This design was run with a modified .lib file in place of the original IHP SG13G2 PDK's. Gate delays, capacitances and power were changed (see the excerpt below), so these are not the results of the original IHP SG13G2. The PDK's .lef, .gds and wire RC files are unchanged.

==> src/rtl/cu_pkg.sv <==
// Shared control-unit constants: opcode width, the NOP encoding and the
// back-end stage indices used by the control-opcode pipeline.
package cu_pkg;

  localparam int OPCODE_W = 7;
  localparam logic [OPCODE_W-1:0] NOP_OP = '0;

  localparam int STAGE_EX  = 0;
  localparam int STAGE_MEM = 1;
  localparam int STAGE_WB  = 2;

endpackage

==> src/rtl/cu_ctrl_stage.sv <==
// One opcode+valid pipeline register with flush > hold > load priority.
// The caller guarantees d_opcode is NOP_OP whenever d_valid is low.
module cu_ctrl_stage #(
  parameter int              OPW    = 7,
  parameter logic [OPW-1:0]  NOP_OP = '0
) (
  input  logic           clk,
  input  logic           reset,
  input  logic           flush,
  input  logic           hold,
  input  logic           d_valid,
  input  logic [OPW-1:0] d_opcode,
  output logic [OPW-1:0] opcode,
  output logic           valid
);

  // NOTE: registers use non-blocking assignments so every stage samples its
  // neighbour's pre-edge value; the chain shifts instead of racing through.
  always_ff @(negedge clk) begin
    if (reset || flush) begin
      opcode <= NOP_OP;
      valid  <= 1'b0;
    end else if (!hold) begin
      opcode <= d_opcode;
      valid  <= d_valid;
    end
  end

endmodule

==> src/rtl/cu_ctrl_pipe.sv <==
// Control-opcode pipeline from decode to write-back: DEPTH stages with
// per-stage stall (bubble insertion), per-stage flush and a retire counter.
module cu_ctrl_pipe #(
  parameter int             OPW    = cu_pkg::OPCODE_W,
  parameter int             DEPTH  = 3,
  parameter logic [OPW-1:0] NOP_OP = OPW'(cu_pkg::NOP_OP),
  parameter int             CNTW   = 16
) (
  input  logic                 clk,
  input  logic                 reset,
  input  logic                 in_valid,
  input  logic [OPW-1:0]       in_opcode,
  output logic                 in_ready,
  input  logic [DEPTH-1:0]     stall,
  input  logic [DEPTH-1:0]     flush,
  output logic [DEPTH*OPW-1:0] stage_opcode,
  output logic [DEPTH-1:0]     stage_valid,
  output logic [OPW-1:0]       wb_opcode,
  output logic                 wb_valid,
  output logic [CNTW-1:0]      retire_count
);

  // hold[i] is set when stage i or anything downstream of it is stalled.
  logic [DEPTH-1:0] hold;

  // NOTE: hold gets a full default before the chain is built so that no
  // path through this block leaves a bit unassigned and infers a latch.
  always_comb begin
    hold = '0;
    hold[DEPTH-1] = stall[DEPTH-1];
    for (int i = DEPTH - 2; i >= 0; i--) begin
      hold[i] = stall[i] | hold[i+1];
    end
  end

  assign in_ready = !hold[0];

  for (genvar g = 0; g < DEPTH; g++) begin : g_stage
    logic           d_valid;
    logic [OPW-1:0] d_opcode;

    if (g == 0) begin : g_head
      assign d_valid  = in_valid;
      assign d_opcode = in_valid ? in_opcode : NOP_OP;
    end else begin : g_body
      // A frozen upstream stage feeds a bubble rather than a duplicate.
      assign d_valid  = hold[g-1] ? 1'b0   : stage_valid[g-1];
      assign d_opcode = hold[g-1] ? NOP_OP : stage_opcode[(g-1)*OPW +: OPW];
    end

    cu_ctrl_stage #(
      .OPW    (OPW),
      .NOP_OP (NOP_OP)
    ) u_stage (
      .clk      (clk),
      .reset    (reset),
      .flush    (flush[g]),
      .hold     (hold[g]),
      .d_valid  (d_valid),
      .d_opcode (d_opcode),
      .opcode   (stage_opcode[g*OPW +: OPW]),
      .valid    (stage_valid[g])
    );
  end

  assign wb_opcode = stage_opcode[(DEPTH-1)*OPW +: OPW];
  assign wb_valid  = stage_valid[DEPTH-1];

  always_ff @(negedge clk) begin
    if (reset) begin
      retire_count <= '0;
    end else if (wb_valid && !hold[DEPTH-1] && !flush[DEPTH-1]) begin
      retire_count <= retire_count + 1'b1;
    end
  end

endmodule

==> config.mk <==
export PLATFORM = ihp-sg13g2
export DESIGN_NAME = cu_ctrl_pipe
export DESIGN_NICKNAME = d
export VERILOG_FILES = /design/src/rtl/cu_pkg.sv /design/src/rtl/cu_ctrl_stage.sv /design/src/rtl/cu_ctrl_pipe.sv
export SDC_FILE = /design/constraint.sdc
export NUM_CORES = 1
export LEC_CHECK = 0
export ABC_AREA = 1
export BUFFER_PORTS_ARGS = -buffer_cell sg13g2_buf_2
export CAP_MARGIN = 15
export CORE_MARGIN = 20
export CORE_UTILIZATION = 54
export DETAILED_ROUTE_END_ITERATION = 16
export LIB_FILES = /design/modified/sg13g2_stdcell_typ_1p20V_25C.lib
export PLACE_DENSITY = 0.93
export SETUP_SLACK_MARGIN = 0.2
export SLEW_MARGIN = 20
export SYNTH_ARGS = -nofsm -noshare
export SYNTH_HDL_FRONTEND = slang
export SYNTH_SLANG_ARGS = --single-unit
==> constraint.sdc <==
create_clock -name clk -period 1.77 [get_ports clk]
set_input_delay 0.354 -clock clk [delete_from_list [all_inputs] [get_ports clk]]
set_output_delay 0.354 -clock clk [all_outputs]
set_load 0.01 [all_outputs]
==> ihp-sg13g2_excerpts/config.mk <==
# Some lines of ihp-sg13g2/config.mk
# A value set with ?= is a default, which the design's own settings replace.
export DONT_USE_CELLS += \
sg13g2_lgcp_1 \
sg13g2_sighold \
sg13g2_slgcp_1 \
sg13g2_dfrbp_2
export IO_PLACER_V ?= Metal2
export IO_PLACER_H ?= Metal3
export CORE_MARGIN ?= 17.5
export PLACE_DENSITY ?= 0.65
export MIN_ROUTING_LAYER    ?= Metal2
export MAX_ROUTING_LAYER    ?= Metal5
==> ihp-sg13g2_excerpts/tech.lef <==
# Some lines of ihp-sg13g2/lef/sg13g2_tech.lef
LAYER Metal2
  TYPE ROUTING ;
  DIRECTION VERTICAL ;
  PITCH 0.48 ;
  WIDTH 0.20 ;
END Metal2
LAYER Metal3
  TYPE ROUTING ;
  DIRECTION HORIZONTAL ;
  PITCH 0.42 ;
  WIDTH 0.20 ;
END Metal3
LAYER Metal4
  TYPE ROUTING ;
  DIRECTION VERTICAL ;
  PITCH 0.48 ;
  WIDTH 0.20 ;
END Metal4
LAYER Metal5
  TYPE ROUTING ;
  DIRECTION HORIZONTAL ;
  PITCH 0.42 ;
  WIDTH 0.20 ;
END Metal5
# Some lines of ihp-sg13g2/lef/sg13g2_stdcell.lef
SITE CoreSite
  CLASS CORE ;
  SIZE 0.48 BY 3.78 ;
END CoreSite
==> ihp-sg13g2_excerpts/setRC.tcl <==
# Some lines of ihp-sg13g2/setRC.tcl
# Resistance in kohm and capacitance in pF, per um of wire. Final timing uses extracted values instead.
set_layer_rc -layer Metal2 -resistance 2.53519E-03 -capacitance 1.69121E-04
set_layer_rc -layer Metal3 -resistance 1.54329E-03 -capacitance 1.82832E-04
set_layer_rc -layer Metal4 -resistance 6.31424E-04 -capacitance 1.66454E-04
set_layer_rc -layer Metal5 -resistance 6.84051E-04 -capacitance 8.57431E-05
set_wire_rc -signal -resistance 2.07259E-03 -capacitance 1.73072E-04
set_wire_rc -clock -resistance 2.48603E-03 -capacitance 1.44812E-04
==> ihp-sg13g2_excerpts/modified/cells.lib <==
/* Modified .lib (not the original IHP SG13G2 values) */
/* Excerpt of the modified library that the flow read. It holds, for a selection of cell families,
   the type with the most instances after synthesis of the first run. The tables are samples, cut to
   their first index points. Other cells, attributes and tables are omitted. */
/* /design/modified/sg13g2_stdcell_typ_1p20V_25C.lib (modified) */
library (sg13g2_stdcell_typ_1p20V_25C) {
  delay_model : table_lookup;
  capacitive_load_unit (1,pf);
  leakage_power_unit : "1pW";
  time_unit : "1ns";
  voltage_unit : "1V";
  input_threshold_pct_fall : 50;
  input_threshold_pct_rise : 50;
  nom_voltage : 1.2;
  output_threshold_pct_fall : 50;
  output_threshold_pct_rise : 50;
  slew_lower_threshold_pct_fall : 20;
  slew_lower_threshold_pct_rise : 20;
  slew_upper_threshold_pct_fall : 80;
  slew_upper_threshold_pct_rise : 80;
  power_lut_template (POWER_7x7ds1) {
    variable_1 : input_transition_time;
    variable_2 : total_output_net_capacitance;
  }
  lu_table_template (TIMING_DELAY_7x7ds1) {
    variable_1 : input_net_transition;
    variable_2 : total_output_net_capacitance;
  }
  power_lut_template (passive_POWER_7x1ds1) {
    variable_1 : input_transition_time;
  }
  cell (sg13g2_a22oi_1) {
    area : 10.8486;
    cell_leakage_power : 380.49;
    pin (Y) {
      direction : "output";
      function : "!((A1*A2)+(B1*B2))";
      timing () {
        related_pin : "A1";
        timing_sense : negative_unate;
        timing_type : combinational;
        cell_rise (TIMING_DELAY_7x7ds1) {
          index_1 ("0.0186, 0.0966, 0.174");
          index_2 ("0.001, 0.0234");
          values ( \
            "0.0475863, 0.163284", \
            "0.0721846, 0.192593", \
            "0.0868124, 0.21699" \
          );
        }
      }
      internal_power () {
        related_pin : "B2";
        rise_power (POWER_7x7ds1) {
          index_1 ("0.0186, 0.0966, 0.174");
          index_2 ("0.001, 0.0234, 0.039");
          values ( \
            "0.00154933, 0.00169563, 0.00168857", \
            "0.00139079, 0.00156025, 0.00159642", \
            "0.00142216, 0.00154863, 0.00154352" \
          );
        }
      }
    }
    pin (A1) {
      direction : "input";
      capacitance : 0.0022346;
    }
    pin (A2) {
      direction : "input";
      capacitance : 0.0022289;
    }
    pin (B1) {
      direction : "input";
      capacitance : 0.00218727;
    }
    pin (B2) {
      direction : "input";
      capacitance : 0.00217108;
    }
  }
  cell (sg13g2_and2_1) {
    area : 9.072;
    cell_leakage_power : 222.928;
    pin (X) {
      direction : "output";
      function : "(A*B)";
      timing () {
        related_pin : "A";
        timing_sense : positive_unate;
        timing_type : combinational;
        cell_rise (TIMING_DELAY_7x7ds1) {
          index_1 ("0.0186, 0.0966");
          index_2 ("0.001, 0.0234");
          values ( \
            "0.0397785, 0.0810492", \
            "0.0590923, 0.100947" \
          );
        }
      }
    }
    pin (A) {
      direction : "input";
      capacitance : 0.00188149;
    }
    pin (B) {
      direction : "input";
      capacitance : 0.00187673;
    }
  }
  cell (sg13g2_buf_1) {
    area : 7.2576;
    cell_leakage_power : 180.92;
    pin (X) {
      direction : "output";
      function : "A";
      timing () {
        related_pin : "A";
        timing_sense : positive_unate;
        timing_type : combinational;
        cell_rise (TIMING_DELAY_7x7ds1) {
          index_1 ("0.0186, 0.0966");
          index_2 ("0.001, 0.0234, 0.039");
          values ( \
            "0.0303175, 0.0703421, 0.0969235", \
            "0.0506143, 0.0910291, 0.117654" \
          );
        }
      }
    }
    pin (A) {
      direction : "input";
      capacitance : 0.00176544;
    }
  }
  cell (sg13g2_dfrbpq_1) {
    area : 48.9888;
    cell_leakage_power : 898.508;
    pin (Q) {
      direction : "output";
      function : "IQ";
      timing () {
        related_pin : "CLK";
        timing_sense : non_unate;
        timing_type : rising_edge;
        cell_rise (TIMING_DELAY_7x7ds1) {
          index_1 ("0.0186, 0.0966");
          index_2 ("0.001, 0.0234, 0.039");
          values ( \
            "0.131302, 0.186107, 0.222492", \
            "0.162862, 0.21815, 0.254633" \
          );
        }
      }
    }
    pin (CLK) {
      direction : "input";
      capacitance : 0.0026035;
      internal_power () {
        rise_power (passive_POWER_7x1ds1) {
          index_1 ("0.0186, 0.0966");
          values ( \
            "0.00640714, 0.00618309" \
          );
        }
      }
    }
    pin (D) {
      direction : "input";
      capacitance : 0.00133444;
    }
    pin (RESET_B) {
      direction : "input";
      capacitance : 0.00478146;
    }
    ff (IQ,IQN) {
      clear : "RESET_B'";
      clocked_on : "CLK";
      next_state : "D";
    }
  }
  cell (sg13g2_inv_1) {
    area : 5.4432;
    cell_leakage_power : 85.6844;
    pin (Y) {
      direction : "output";
      function : "!(A)";
      timing () {
        related_pin : "A";
        timing_sense : negative_unate;
        timing_type : combinational;
        cell_rise (TIMING_DELAY_7x7ds1) {
          index_1 ("0.0186, 0.0966");
          index_2 ("0.001, 0.0234");
          values ( \
            "0.0222099, 0.0916887", \
            "0.0430201, 0.137569" \
          );
        }
      }
    }
    pin (A) {
      direction : "input";
      capacitance : 0.00263805;
    }
  }
  cell (sg13g2_nand2b_1) {
    area : 9.072;
    cell_leakage_power : 171.062;
    pin (Y) {
      direction : "output";
      function : "!(!A_N*B)";
      timing () {
        related_pin : "A_N";
        timing_sense : positive_unate;
        timing_type : combinational;
        cell_rise (TIMING_DELAY_7x7ds1) {
          index_1 ("0.0186, 0.0966, 0.174");
          index_2 ("0.001, 0.0234");
          values ( \
            "0.0453182, 0.10228", \
            "0.0743338, 0.131792", \
            "0.0926333, 0.150617" \
          );
        }
      }
    }
    pin (A_N) {
      direction : "input";
      capacitance : 0.00228702;
    }
    pin (B) {
      direction : "input";
      capacitance : 0.00308588;
    }
  }
  cell (sg13g2_nor2_1) {
    area : 7.2576;
    cell_leakage_power : 138.482;
    pin (Y) {
      direction : "output";
      function : "!(A+B)";
      timing () {
        related_pin : "A";
        timing_sense : negative_unate;
        timing_type : combinational;
        cell_rise (TIMING_DELAY_7x7ds1) {
          index_1 ("0.0186, 0.0966, 0.174");
          index_2 ("0.001, 0.0234, 0.039");
          values ( \
            "0.0331388, 0.136604, 0.20753", \
            "0.0518324, 0.161192, 0.232356", \
            "0.0619897, 0.182645, 0.254717" \
          );
        }
      }
      internal_power () {
        related_pin : "B";
        rise_power (POWER_7x7ds1) {
          index_1 ("0.0186, 0.0966, 0.174");
          index_2 ("0.001, 0.0234");
          values ( \
            "0.00163174, 0.00193694", \
            "0.00157081, 0.00175191", \
            "0.00168337, 0.00173576" \
          );
        }
      }
    }
    pin (A) {
      direction : "input";
      capacitance : 0.00270621;
    }
    pin (B) {
      direction : "input";
      capacitance : 0.00259796;
    }
  }
  cell (sg13g2_o21ai_1) {
    area : 9.072;
    cell_leakage_power : 334.33;
    pin (Y) {
      direction : "output";
      function : "!((A1+A2)*B1)";
      timing () {
        related_pin : "A1";
        timing_sense : negative_unate;
        timing_type : combinational;
        cell_rise (TIMING_DELAY_7x7ds1) {
          index_1 ("0.0186, 0.0966");
          index_2 ("0.001, 0.0234");
          values ( \
            "0.0661731, 0.221391", \
            "0.0943948, 0.253472" \
          );
        }
      }
    }
    pin (A1) {
      direction : "input";
      capacitance : 0.00374242;
    }
    pin (A2) {
      direction : "input";
      capacitance : 0.00370807;
    }
    pin (B1) {
      direction : "input";
      capacitance : 0.00356269;
    }
  }
  cell (sg13g2_tiehi) {
    area : 7.2576;
    cell_leakage_power : 109.164;
    pin (L_HI) {
      direction : "output";
      function : "1";
    }
  }
}
(results with the modified .lib)
-- Cells and area after synthesis of the first run, for the excerpt's cell types
- cells by type (cell ; count ; area of all instances (um2)):
    dfrbpq_1 ; 40 ; 1959.6
    nor2_1 ; 34 ; 246.8
    a22oi_1 ; 23 ; 249.5
    and2_1 ; 12 ; 108.9
    buf_1 ; 11 ; 79.8
    inv_1 ; 8 ; 43.5
    nand2b_1 ; 4 ; 36.3
    o21ai_1 ; 2 ; 18.1
    tiehi ; 1 ; 7.3
    types not in the excerpt (15) ; 42 ; 460.9
    total ; 177 ; 3210.6

(results with the modified .lib)
==> results by group, run 1 <==
Synthesis
  – Mean Syn Cell Area: about 18 um2
  – Xor and xnor area share after synthesis: 0%
  – Compound-cell area share of the yosys netlist: 10.0%
  – Yosys reg bits: 40
  – Seq/Total Area, Yosys: between 60% and 70%
  – Ys Warns: 1
  – Multiplexer share of the synthesized area: 0%
  – Cells after Synth: 177
  – Yosys cell types: 24
  – Post-synthesis simple-gate area fraction: a little over a fifth
  – Largest family of logic cells by synthesized area: simple AND/OR/NAND/NOR gates
  – Main synth FF type: dfrbpq_1
  – Synth Cell Area: about 3200 um2

Clocking
  – Max clock buf depth: 2
  – H-tree Lvls: 3
  – Root Buffer: buf_4
  – Hold-fix buffers, CTS: 0
  – CTS buffer count: 9
  – Clock sink count: 40

Placement
  – Instance area at placement: 4070 um2
  – Post-DP HPWL: about 5400 um
  – Port Buf Inserts: 64
  – GP Congestion: ~0.51

Floorplan
  – Rows: 19
  – Die Y: 117 um
  – Starting Density: between 50% and 60%
  – I/O Pins: 65
  – Die Wd: between 100 and 150 um

GRT
  – Largest net degree at the start of global routing: 9

Run status
  – Fail Step: global routing (5_1_grt)
  – Outcome: aborted with a tool error
  – Tool error: [ERROR DPL-0038] Utilization greater than 100%, impossible to legalize

Timing
  – Type of pin the worst path ends at: sequential cell input
  – Worst_ep grt: g_stage[0].u_stage.opcode[0]$_SDFFE_NP0N_/D
-- synthesized netlist by cell type, types with 2 or more instances --
cell | instances | share of area, %
inv_4 | 2 | 0.68
buf_8 | 2 | 1.5
buf_1 | 11 | 2.5
nor3_2 | 2 | 1.0
o21ai_1 | 2 | 0.57
nor2_1 | 34 | 7.7
inv_1 | 8 | 1.4
nor2_2 | 3 | 1.0
nand2b_1 | 4 | 1.1
and3_1 | 5 | 2.0
a22oi_1 | 23 | 7.8
nand2_1 | 4 | 0.90
dfrbpq_1 | 40 | 61
and2_1 | 12 | 3.4
nor3_1 | 10 | 2.8
nor2b_1 | 2 | 0.57
a21oi_1 | 6 | 1.7
-- through the flow --
stage	hold WS [ns]	instances	utilization (%)	setup WS, ns	TNS (ns)
2_1_floorplan	0.230	216	-	-0.0173	-0.0493
3_3_place_gp	0.231	282	73.7	-0.00480	-0.00892
3_5_place_dp	0.241	282	73.7	-0.0372	-0.354
4_1_cts	0.276	377	93.7	0.129	0
-- kinds of logic after synthesis --
group	count (synthesis)
flip-flops	40
AND/OR/NAND/NOR	80
other	1
buffers and inverters	25
AO/OA/AOI/OAI	31
-- repair_timing --
| item | CTS |
|---|---|
| gates resized for setup | 66 |
| setup buffers | 47 |
| pin swaps | 6 |
| endpoints found under the hold margin | 0 |
| endpoints found under the setup margin | 78 |
==> run 2: changes to the inputs <==
CORE_AREA = 20 20 111 114   (was unset)
CORE_MARGIN = unset   (was 20)
CORE_UTILIZATION = unset   (was 54)
DIE_AREA = 0 0 131 134   (was unset)
PLACE_DENSITY = unset   (was 0.93)
PLACE_DENSITY_LB_ADDON = 0.15   (was unset)
SETUP_SLACK_MARGIN = unset   (was 0.2)
(results with the modified .lib)
==> results by group, run 2 <==
GRT
  – Top Usage Layer GRT: Metal2
  – Largest net degree at the start of global routing: 9
  – Overflow after GRT: 0
  – Vias in the first global route: roughly 1700
  – Total GRT Usage: 5.57%
  – Metal2 Use GR: a little over an eighth
  – GRT Metal4 Usage: 0%
  – Antenna violations before repair: 0
  – First-pass GRT wire length: around 11000 um
  – GR Util Metal3: under 10%

Clocking
  – Worst-Skew Late Latency: 0.14 ns
  – Post-CTS Setup Bufs: 0
  – Root Buffer: buf_4
  – Hold-fix buffers, CTS: 0
  – Clock sink count: 40
  – Max clock buf depth: 2
  – CTS buffer count: 9
  – Post-CTS Resized: 0
  – TritonCTS clock tree: built
  – Clk slew on worst S/H paths: 0.03 ns
  – H-tree Lvls: 3

Synthesis
  – Main synth FF type: dfrbpq_1
  – Synth top area share: 61.0%
  – Ys Warns: 1
  – Mean Syn Cell Area: roughly 18 um2
  – Xor and xnor area share after synthesis: 0%
  – Synth area leaders: dfrbpq_1 (61%), a22oi_1 (7.8%), nor2_1 (7.7%)
  – Post-synthesis simple-gate area fraction: a little over a fifth
  – Area leader, netlist: dfrbpq_1
  – Largest family of logic cells by synthesized area: simple AND/OR/NAND/NOR gates
  – Cells after Synth: 177
  – Synth Cell Area: 3210 um2
  – Most common cell in the netlist: dfrbpq_1
  – Yosys cell types: 24
  – Compound-cell area share of the yosys netlist: between 10 and 15%
  – Multiplexer share of the synthesized area: 0%
  – Top post-synthesis cells by count: dfrbpq_1 (40), nor2_1 (34), a22oi_1 (23), and2_1 (12), buf_1 (11)
  – Yosys reg bits: 40
  – Seq/Total Area, Yosys: a little over 60%

Floorplan
  – Die Y: 134 um
  – I/O Pins: 65
  – Starting Density: between 30% and 40%
  – Core ar.: about 8200 um2
  – Tap Count: 0
  – Die area: approximately 18000 um2
  – Die Wd: between 100 and 150 um
  – Rows: 24

Timing
  – RSZ-0062 raised after global routing: no
  – Least-Margin Pin Slew: 0.115 ns
  – Final setup fails: 0
  – Max-fanout violation count: 0
  – Slew Limit Fails: 0
  – Clock skew: 0.00567 ns
  – Final Hold Fails: 0
  – Worst slew margin: approximately 95%
  – Setup total negative slack: 0 ns

Pwr
  – Leakage: 461 nW
  – Net Sw Frac: 26.5%
  – Pwr Density: around 280 nW/um2
  – Clock share of power: 38.7%
  – Sequential share of power: 57.8%
  – Psw: 0.327 mW
  – P_int: ~0.91 mW
  – Combinational share of power: approximately 3.5%
  – Maximum VDD drop: 3340 uV

Detailed routing
  – Average wire per standard cell: slightly below 20 um
  – # DRC: 0
  – Drt pass-1 iters: 4
  – Post-route ant nets: 0
  – Vias per Instance: approximately 4.5
  – Via Count: ~1500
  – Final WL: about 6700 um
  – First DRT Iteration DRCs: 58

Run status
  – Outcome: finished, final reports clean

Final layout
  – Final nets: between 300 and 400
  – Biggest regs: g_stage.u_stage.opcode: 21 flops, retire_count: 16 flops, g_stage.u_stage.valid: 3 flops
  – Diodes inserted: 0
  – Area of the multi-input gates: around 1000 um2
  – Fillers: slightly above 500
  – Most frequent cells in the layout: buf_2 (65), inv_1 (47), dfrbpq_1 (40), tiehi (40), nor2_1 (33)
  – Share of cells above drive strength 1: roughly a quarter
  – Register name with the most flops: g_stage.u_stage.opcode
  – Max FFs per register: 21
  – Commonest non-fill, non-tap cell in the layout: buf_2
  – Sequential cell area: between 1500 and 2000 um2
  – Area grow syn2layout: 39.2%
  – Final Util: 54.3%

Worst setup path
  – Sequence of cells on the critical path: buf_2 -> nor3_2 -> and2_1 -> buf_1 -> nand2_1 -> nor2b_1 -> nor2_1 -> nor3_1
  – Slowest-stage cell, CP: and2_1
  – Worst path required time: roughly 0.91 ns
  – Critical path class: input port to flop
  – CP Max Fanout: 6
  – Dominant delay contributor by cell family on the critical path: simple AND/OR/NAND/NOR gates
  – WP buf/inv: 2
  – Worst Path Arrival: about 0.8 ns
  – Crit start category: input port
  – CP Capture Type: flop
  – Crit-path max cell delay: 0.09 ns

Placement
  – Post-DP HPWL: ~5300 um
  – Port Buf Inserts: 64
  – GP Congestion: a little over 0.5

Run
  – Max-Cap Viols: 0

Worst hold path
  – Hold crit path type: flop to flop
[run 2: cell counts after synthesis]
No cell type changed its count.
[run 2: final cells by class]
class	count	area share (%)
Clock buffer	9	2.92
Clock inverter	40	4.87
Inverter	9	1.34
Multi-Input combinational cell	111	23.1
Sequential cell	40	43.8
Tie cell	40	6.50
Timing Repair Buffer	91	17.4
[run 2: cells by family after synthesis]
logic type,count (synthesis)
AND/OR/NAND/NOR,80
flip-flops,40
buffers and inverters,25
other,1
AO/OA/AOI/OAI,31
[run 2: power groups by stage]
stage / logic [mW] / registers (mW) / clock network (mW)
final: 0.0435 / 0.713 / 0.477
after CTS: 0.0431 / 0.713 / 0.488
after global routing: 0.0517 / 0.712 / 0.568
after detailed placement: 0.0430 / 0.718 / 0.0926
after floorplan: 0.0260 / 0.718 / 0.0926
after global placement: 0.0425 / 0.718 / 0.0926
[run 2: through the flow]
| step | instance area [um2] | std cells | hold WS (ns) | setup WS [ns] | power, mW |
|---|---|---|---|---|---|
| after CTS | 4470 | 340 | 0.242 | 0.0816 | 1.24 |
| after global placement | 4130 | 292 | 0.234 | -0.0214 | 0.853 |
| final | 4470 | 340 | 0.235 | 0.0917 | 1.23 |
| after floorplan | 3520 | 216 | 0.234 | -0.0176 | 0.837 |
| after detailed placement | 4130 | 292 | 0.235 | -0.0564 | 0.854 |
| after global routing | 4470 | 340 | 0.249 | 0.00985 | 1.33 |
[run 2: final timing paths]
kind,start,to,slack [ns],depth (start not counted)
hold reg to reg,retire_count[1],retire_count[1],0.24,2
setup / recovery,stall[2],retire_count[7],0.09,8
setup reg to reg,g_stage[2].u_stage.valid,retire_count[7],1.04,8
hold / removal,retire_count[1],retire_count[1],0.24,2
[run 2: metal layers]
metal / vias up / wire (um)
Metal5: - / 0
Metal4: 0 / 6
Metal3: 6 / 3120
Metal1: 907 / -
Metal2: 617 / 3570
[run 2: tightest hold or removal path, stage by stage, from the launching register on]
cell      delay (ns)
dfrbpq_1        0.15
a21oi_1         0.04
nor3_1          0.02
(Power assumes the default switching activity.)
==> run 3: changes to the inputs <==
ABC_CLOCK_PERIOD_IN_PS = 1770   (was unset)
CELL_PAD_IN_SITES_DETAIL_PLACEMENT = 1   (was unset)
CELL_PAD_IN_SITES_GLOBAL_PLACEMENT = 1   (was unset)
(results with the modified .lib)
==> results by group, run 3 (same netlist as run 2, synthesis figures left out) <==
Final layout
  – Fillers: ~620
  – Register name with the most flops: g_stage.u_stage.opcode
  – Area grow syn2layout: 38.9%
  – Final cell count without fillers: about 340
  – Most frequent cells in the layout: buf_2 (65), inv_1 (47), dfrbpq_1 (40), tiehi (40), nor2_1 (33)
  – Commonest non-fill, non-tap cell in the layout: buf_2
  – Max FFs per register: 21
  – Diodes inserted: 0
  – Biggest regs: g_stage.u_stage.opcode: 21 flops, retire_count: 16 flops, g_stage.u_stage.valid: 3 flops
  – Final nets: 357
  – Share of cells above drive strength 1: 24.8%

Timing
  – Final setup fails: 0
  – Final Hold Fails: 0
  – Worst hold slack: 0.248 ns
  – Clock skew: 0.00792 ns
  – Setup total negative slack: 0 ns
  – Max-fanout violation count: 0
  – Worst slew margin: 95.2%
  – Least-Margin Pin Slew: 0.121 ns
  – Slew Limit Fails: 0
  – RSZ-0062 raised after global routing: no

Pwr
  – Pwr Density: 280 nW/um2
  – Leakage: between 400 and 500 nW
  – Pwr Total: about 1.3 mW
  – Maximum VDD drop: 2130 uV

Placement
  – Post-DP HPWL: 5690 um
  – GP Congestion: 0.543
  – Dpl cells: slightly below 300
  – Port Buf Inserts: 64

GRT
  – Overflow after GRT: 0
  – Largest net degree at the start of global routing: 9
  – Vias in the first global route: roughly 1800
  – First-pass GRT wire length: ~11000 um
  – Antenna violations before repair: 0
  – Total GRT Usage: between 6 and 7%

Floorplan
  – I/O Pins: 65
  – Die area: about 18000 um2
  – Die Wd: between 100 and 150 um
  – Die Y: 134 um
  – Rows: 24
  – Tap Count: 0
  – Core ar.: roughly 8200 um2
  – Starting Density: 39.0%

Clocking
  – H-tree Lvls: 3
  – Max clock buf depth: 2
  – CTS buffer count: 9
  – Root Buffer: buf_4
  – Clock sink count: 40
  – Post-CTS Setup Bufs: 0
  – Worst-Skew Late Latency: 0.15 ns
  – Post-CTS Resized: 0
  – Clk slew on worst S/H paths: around 0.020 ns
  – TritonCTS clock tree: built
  – Hold-fix buffers, CTS: 0

Worst hold path
  – Hold Crit Depth: 2
  – Hold path start: retire_count[3]
  – Hold crit path type: flop to flop

Run status
  – Outcome: finished, final reports clean

Run
  – Max-Cap Viols: 0

Detailed routing
  – Final WL: approximately 7300 um
  – Vias per Instance: roughly 4.7
  – Drt pass-1 iters: 4
  – Post-route ant nets: 0
  – Average wire per standard cell: about 22 um
  – Via Count: about 1600
  – First DRT Iteration DRCs: ~110
  – # DRC: 0

Worst setup path
  – Critical path class: input port to flop
  – CP Capture Type: flop
  – Sequence of cells on the critical path: buf_2 -> nor3_2 -> and2_1 -> and4_1 -> nand2_2 -> nand2b_1 -> nor2b_2
  – Slowest-stage cell, CP: and4_1
  – R2r setup slk: approximately 1.1 ns
  – RR Startpoint: g_stage[2].u_stage.valid
  – Worst path required time: 0.92 ns
  – CP Max Fanout: 6
  – Worst Setup EP: retire_count[15]
  – Worst Path Arrival: roughly 0.81 ns
  – Worst setup path start: flush[2]
  – Worst r2r dst: retire_count[15]
  – R2R depth: 7
  – Crit start category: input port
  – Crit-path max cell delay: about 0.11 ns
==> run 3: cell types whose count changed in the layout (fill, tap and decap cells not counted), sizes merged <==
cell	previous run	this run
buf	100	99
==> run 3: critical path: cells and delay by family <==
| family | cells | cell delay (ns) |
|---|---|---|
| buffers and inverters | 1 | 0.04 |
| AND/OR/NAND/NOR | 6 | 0.41 |
==> run 3: worst min path at each step <==
stage,end
2_1_floorplan,g_stage[0].u_stage.valid
3_3_place_gp,retire_count[3]
3_5_place_dp,retire_count[10]
4_1_cts,retire_count[10]
5_1_grt,retire_count[10]
6_report,retire_count[3]
==> run 3: final cells by class <==
| type | count | area, um2 | area share [%] |
|---|---|---|---|
| sequential | 40 | 1960 | 43.9 |
| multi-input combinational | 111 | 1030 | 23.1 |
| timing repair buffer | 90 | 771 | 17.3 |
| tie | 40 | 290 | 6.51 |
| clock inverter | 40 | 218 | 4.88 |
| clock buffer | 9 | 131 | 2.93 |
| inverter | 9 | 59.9 | 1.34 |
==> run 3: routing by layer <==
metal | global-route usage, % | wire length, um
Metal2 | 15.3 | 4060
Metal3 | 9.57 | 3230
Metal4 | 0 | 24
Metal5 | 0 | 0
==> run 3: where the power goes <==
part           internal (mW)  switching [mW]  total, mW
Clock                  0.182           0.312      0.494
Sequential             0.712        0.000681      0.713
Combinational         0.0118          0.0323     0.0441
Total                  0.906           0.344       1.25
==> run 3: metrics by stage <==
step / instance area [um2] / setup WS (ns) / utilization (%)
floorplan: 3520 / -0.0176 / -
finish: 4460 / 0.111 / 54.2
detailed placement: 4120 / -0.0297 / 50.0
global placement: 4120 / -0.0166 / 50.0
CTS: 4460 / 0.108 / 54.2
global route: 4460 / 0.0564 / 54.2
==> run 4: changes to the inputs <==
ABC_AREA = 0   (was 1)
BUFFER_PORTS_ARGS = -buffer_cell sg13g2_buf_4   (was -buffer_cell sg13g2_buf_2)
(results with the modified .lib)
==> results by group, run 4 <==
Floorplan
  – Die Wd: roughly 130 um
  – Die Y: between 100 and 150 um
  – Tap Count: 0
  – Core ar.: 8230 um2
  – Die area: 17600 um2
  – I/O Pins: 65
  – Starting Density: around 43%
  – Rows: 24

Final layout
  – Final Util: 62.3%
  – Most frequent cells in the layout: buf_4 (73), inv_1 (45), dfrbpq_1 (40), tiehi (40), nor2_1 (23)
  – Register name with the most flops: g_stage.u_stage.opcode
  – Area grow syn2layout: 44.9%
  – Max FFs per register: 21
  – Diodes inserted: 0
  – Biggest regs: g_stage.u_stage.opcode: 21 flops, retire_count: 16 flops, g_stage.u_stage.valid: 3 flops
  – Share of cells above drive strength 1: ~25%
  – Commonest non-fill, non-tap cell in the layout: buf_4
  – Final nets: about 380

Clocking
  – Root Buffer: buf_4
  – CTS buffer count: 9
  – Max clock buf depth: 2
  – Post-CTS Setup Bufs: 0
  – H-tree Lvls: 3
  – Clock sink count: 40
  – TritonCTS clock tree: built
  – Worst-Skew Late Latency: 0.15 ns
  – Clk slew on worst S/H paths: around 0.020 ns
  – Hold-fix buffers, CTS: 0
  – Post-CTS Resized: 0

Detailed routing
  – Average wire per standard cell: approximately 23 um
  – Drt pass-1 iters: 4
  – # DRC: 0
  – Vias per Instance: 4.78
  – Post-route ant nets: 0
  – Via Count: 1720
  – First DRT Iteration DRCs: 80
  – Final WL: 8260 um

Timing
  – Final setup fails: 0
  – Max-fanout violation count: 0
  – RSZ-0062 raised after global routing: no
  – Slew Limit Fails: 0
  – Worst setup margin: between 0.09 and 0.1 ns
  – Worst slew margin: 94.8%
  – Final Hold Fails: 0
  – Least-Margin Pin Slew: around 0.13 ns
  – Clock skew: about 0.012 ns

Synthesis
  – Mean Syn Cell Area: between 15 and 20 um2
  – Area leader, netlist: dfrbpq_1
  – Ys Warns: 1
  – Most common cell in the netlist: dfrbpq_1
  – Cells after Synth: approximately 210
  – Synth top area share: between 50% and 60%
  – Yosys reg bits: 40
  – Yosys cell types: 31
  – Main synth FF type: dfrbpq_1
  – Synth Cell Area: approximately 3500 um2
  – Top post-synthesis cells by count: dfrbpq_1 (40), nor2_1 (23), buf_1 (21), nand2_1 (20), a21oi_1 (19)
  – Seq/Total Area, Yosys: 55.3%
  – Synth area leaders: dfrbpq_1 (55%), a21oi_1 (4.9%), nor2_1 (4.7%)

Pwr
  – Pwr Density: between 200 and 250 nW/um2
  – Combinational share of power: approximately 4.5%
  – Sequential share of power: a little under three fifths
  – Psw: approximately 0.36 mW
  – Net Sw Frac: between 20% and 30%
  – Leakage: between 300 and 400 nW
  – P_int: about 0.9 mW
  – Clock share of power: a little under 40%
  – Maximum VDD drop: around 2600 uV

Worst setup path
  – Worst path required time: just over 0.9 ns
  – Worst Path Arrival: 0.82 ns
  – Crit start category: input port
  – CP Max Fanout: 5
  – CP Capture Type: flop
  – Critical path class: input port to flop

Placement
  – Worst slack at placement: -0.0456 ns
  – Post-DP HPWL: roughly 6400 um
  – GP Congestion: roughly 0.52
  – Port Buf Inserts: between 60 and 70

GRT
  – Top Usage Layer GRT: Metal2
  – GR Util Metal3: 9.91%
  – Antenna violations before repair: 0
  – Total GRT Usage: under 10%
  – First-pass GRT wire length: 13200 um
  – Largest net degree at the start of global routing: 9
  – Vias in the first global route: roughly 1900
  – GRT Metal4 Usage: 0%
  – Metal2 Use GR: about a fifth
  – Overflow after GRT: 0

Run
  – Max-Cap Viols: 0

Worst hold path
  – Hold crit path type: flop to flop

Run status
  – Outcome: finished, final reports clean
[run 4: cell families after synthesis]
family | count (synthesis) | share of synthesized area (%)
flip-flops | 40 | 55.3
XOR/XNOR | 6 | 2.46
buffers and inverters | 30 | 6.10
AO/OA/AOI/OAI | 30 | 8.09
AND/OR/NAND/NOR | 94 | 24.2
multiplexers | 7 | 3.59
other | 1 | 0.205
[run 4: power by group through the flow]
stage	clock [mW]	combinational, mW	sequential (mW)
2_1_floorplan	0.0926	0.0296	0.718
3_3_place_gp	0.0926	0.0547	0.718
3_5_place_dp	0.0926	0.0558	0.718
4_1_cts	0.511	0.0562	0.712
5_1_grt	0.592	0.0659	0.712
6_report	0.508	0.0574	0.713
[run 4: area by class of cell]
cell class | count | area [um2]
fillers | 567 | 3100
inverters | 6 | 34.5
flip-flops and latches | 40 | 1960
clock inverters | 40 | 218
tie cells | 40 | 290
clock buffers | 9 | 131
multi-input cells | 137 | 1390
repair buffers | 88 | 1110
[run 4: stage by stage]
stage / power [mW] / std cells / area [um2] / setup TNS, ns / hold slack, ns
detailed placement: 0.867 / 312 / 4790 / -0.529 / 0.248
CTS: 1.28 / 360 / 5130 / 0 / 0.253
global route: 1.37 / 360 / 5130 / 0 / 0.272
floorplan: 0.840 / 247 / 3850 / -0.0210 / 0.225
finish: 1.28 / 360 / 5130 / 0 / 0.251
global placement: 0.866 / 312 / 4790 / -0.221 / 0.242
[run 4: worst max-delay path, cell delays in order]
cell,delay (ns)
buf_4,0.04
nor2b_2,0.04
nand3_1,0.07
buf_2,0.06
buf_1,0.05
buf_1,0.05
or3_2,0.09
a21oi_1,0.07
[run 4: per-layer routing]
layer	share of wire [%]	wire length, um
Metal3	41	3420
Metal2	58	4830
Metal4	0.18	15
Metal5	0	0
[run 4: worst paths after layout]
kind	cells after the start	from	endpoint	slack (ns)
max	8	stall[2]	retire_count[6]	0.1
min	2	g_stage[1].u_stage.opcode[4]	g_stage[1].u_stage.opcode[4]	0.25
max reg2reg	4	retire_count[7]	retire_count[14]	0.92
min reg2reg	2	g_stage[1].u_stage.opcode[4]	g_stage[1].u_stage.opcode[4]	0.25
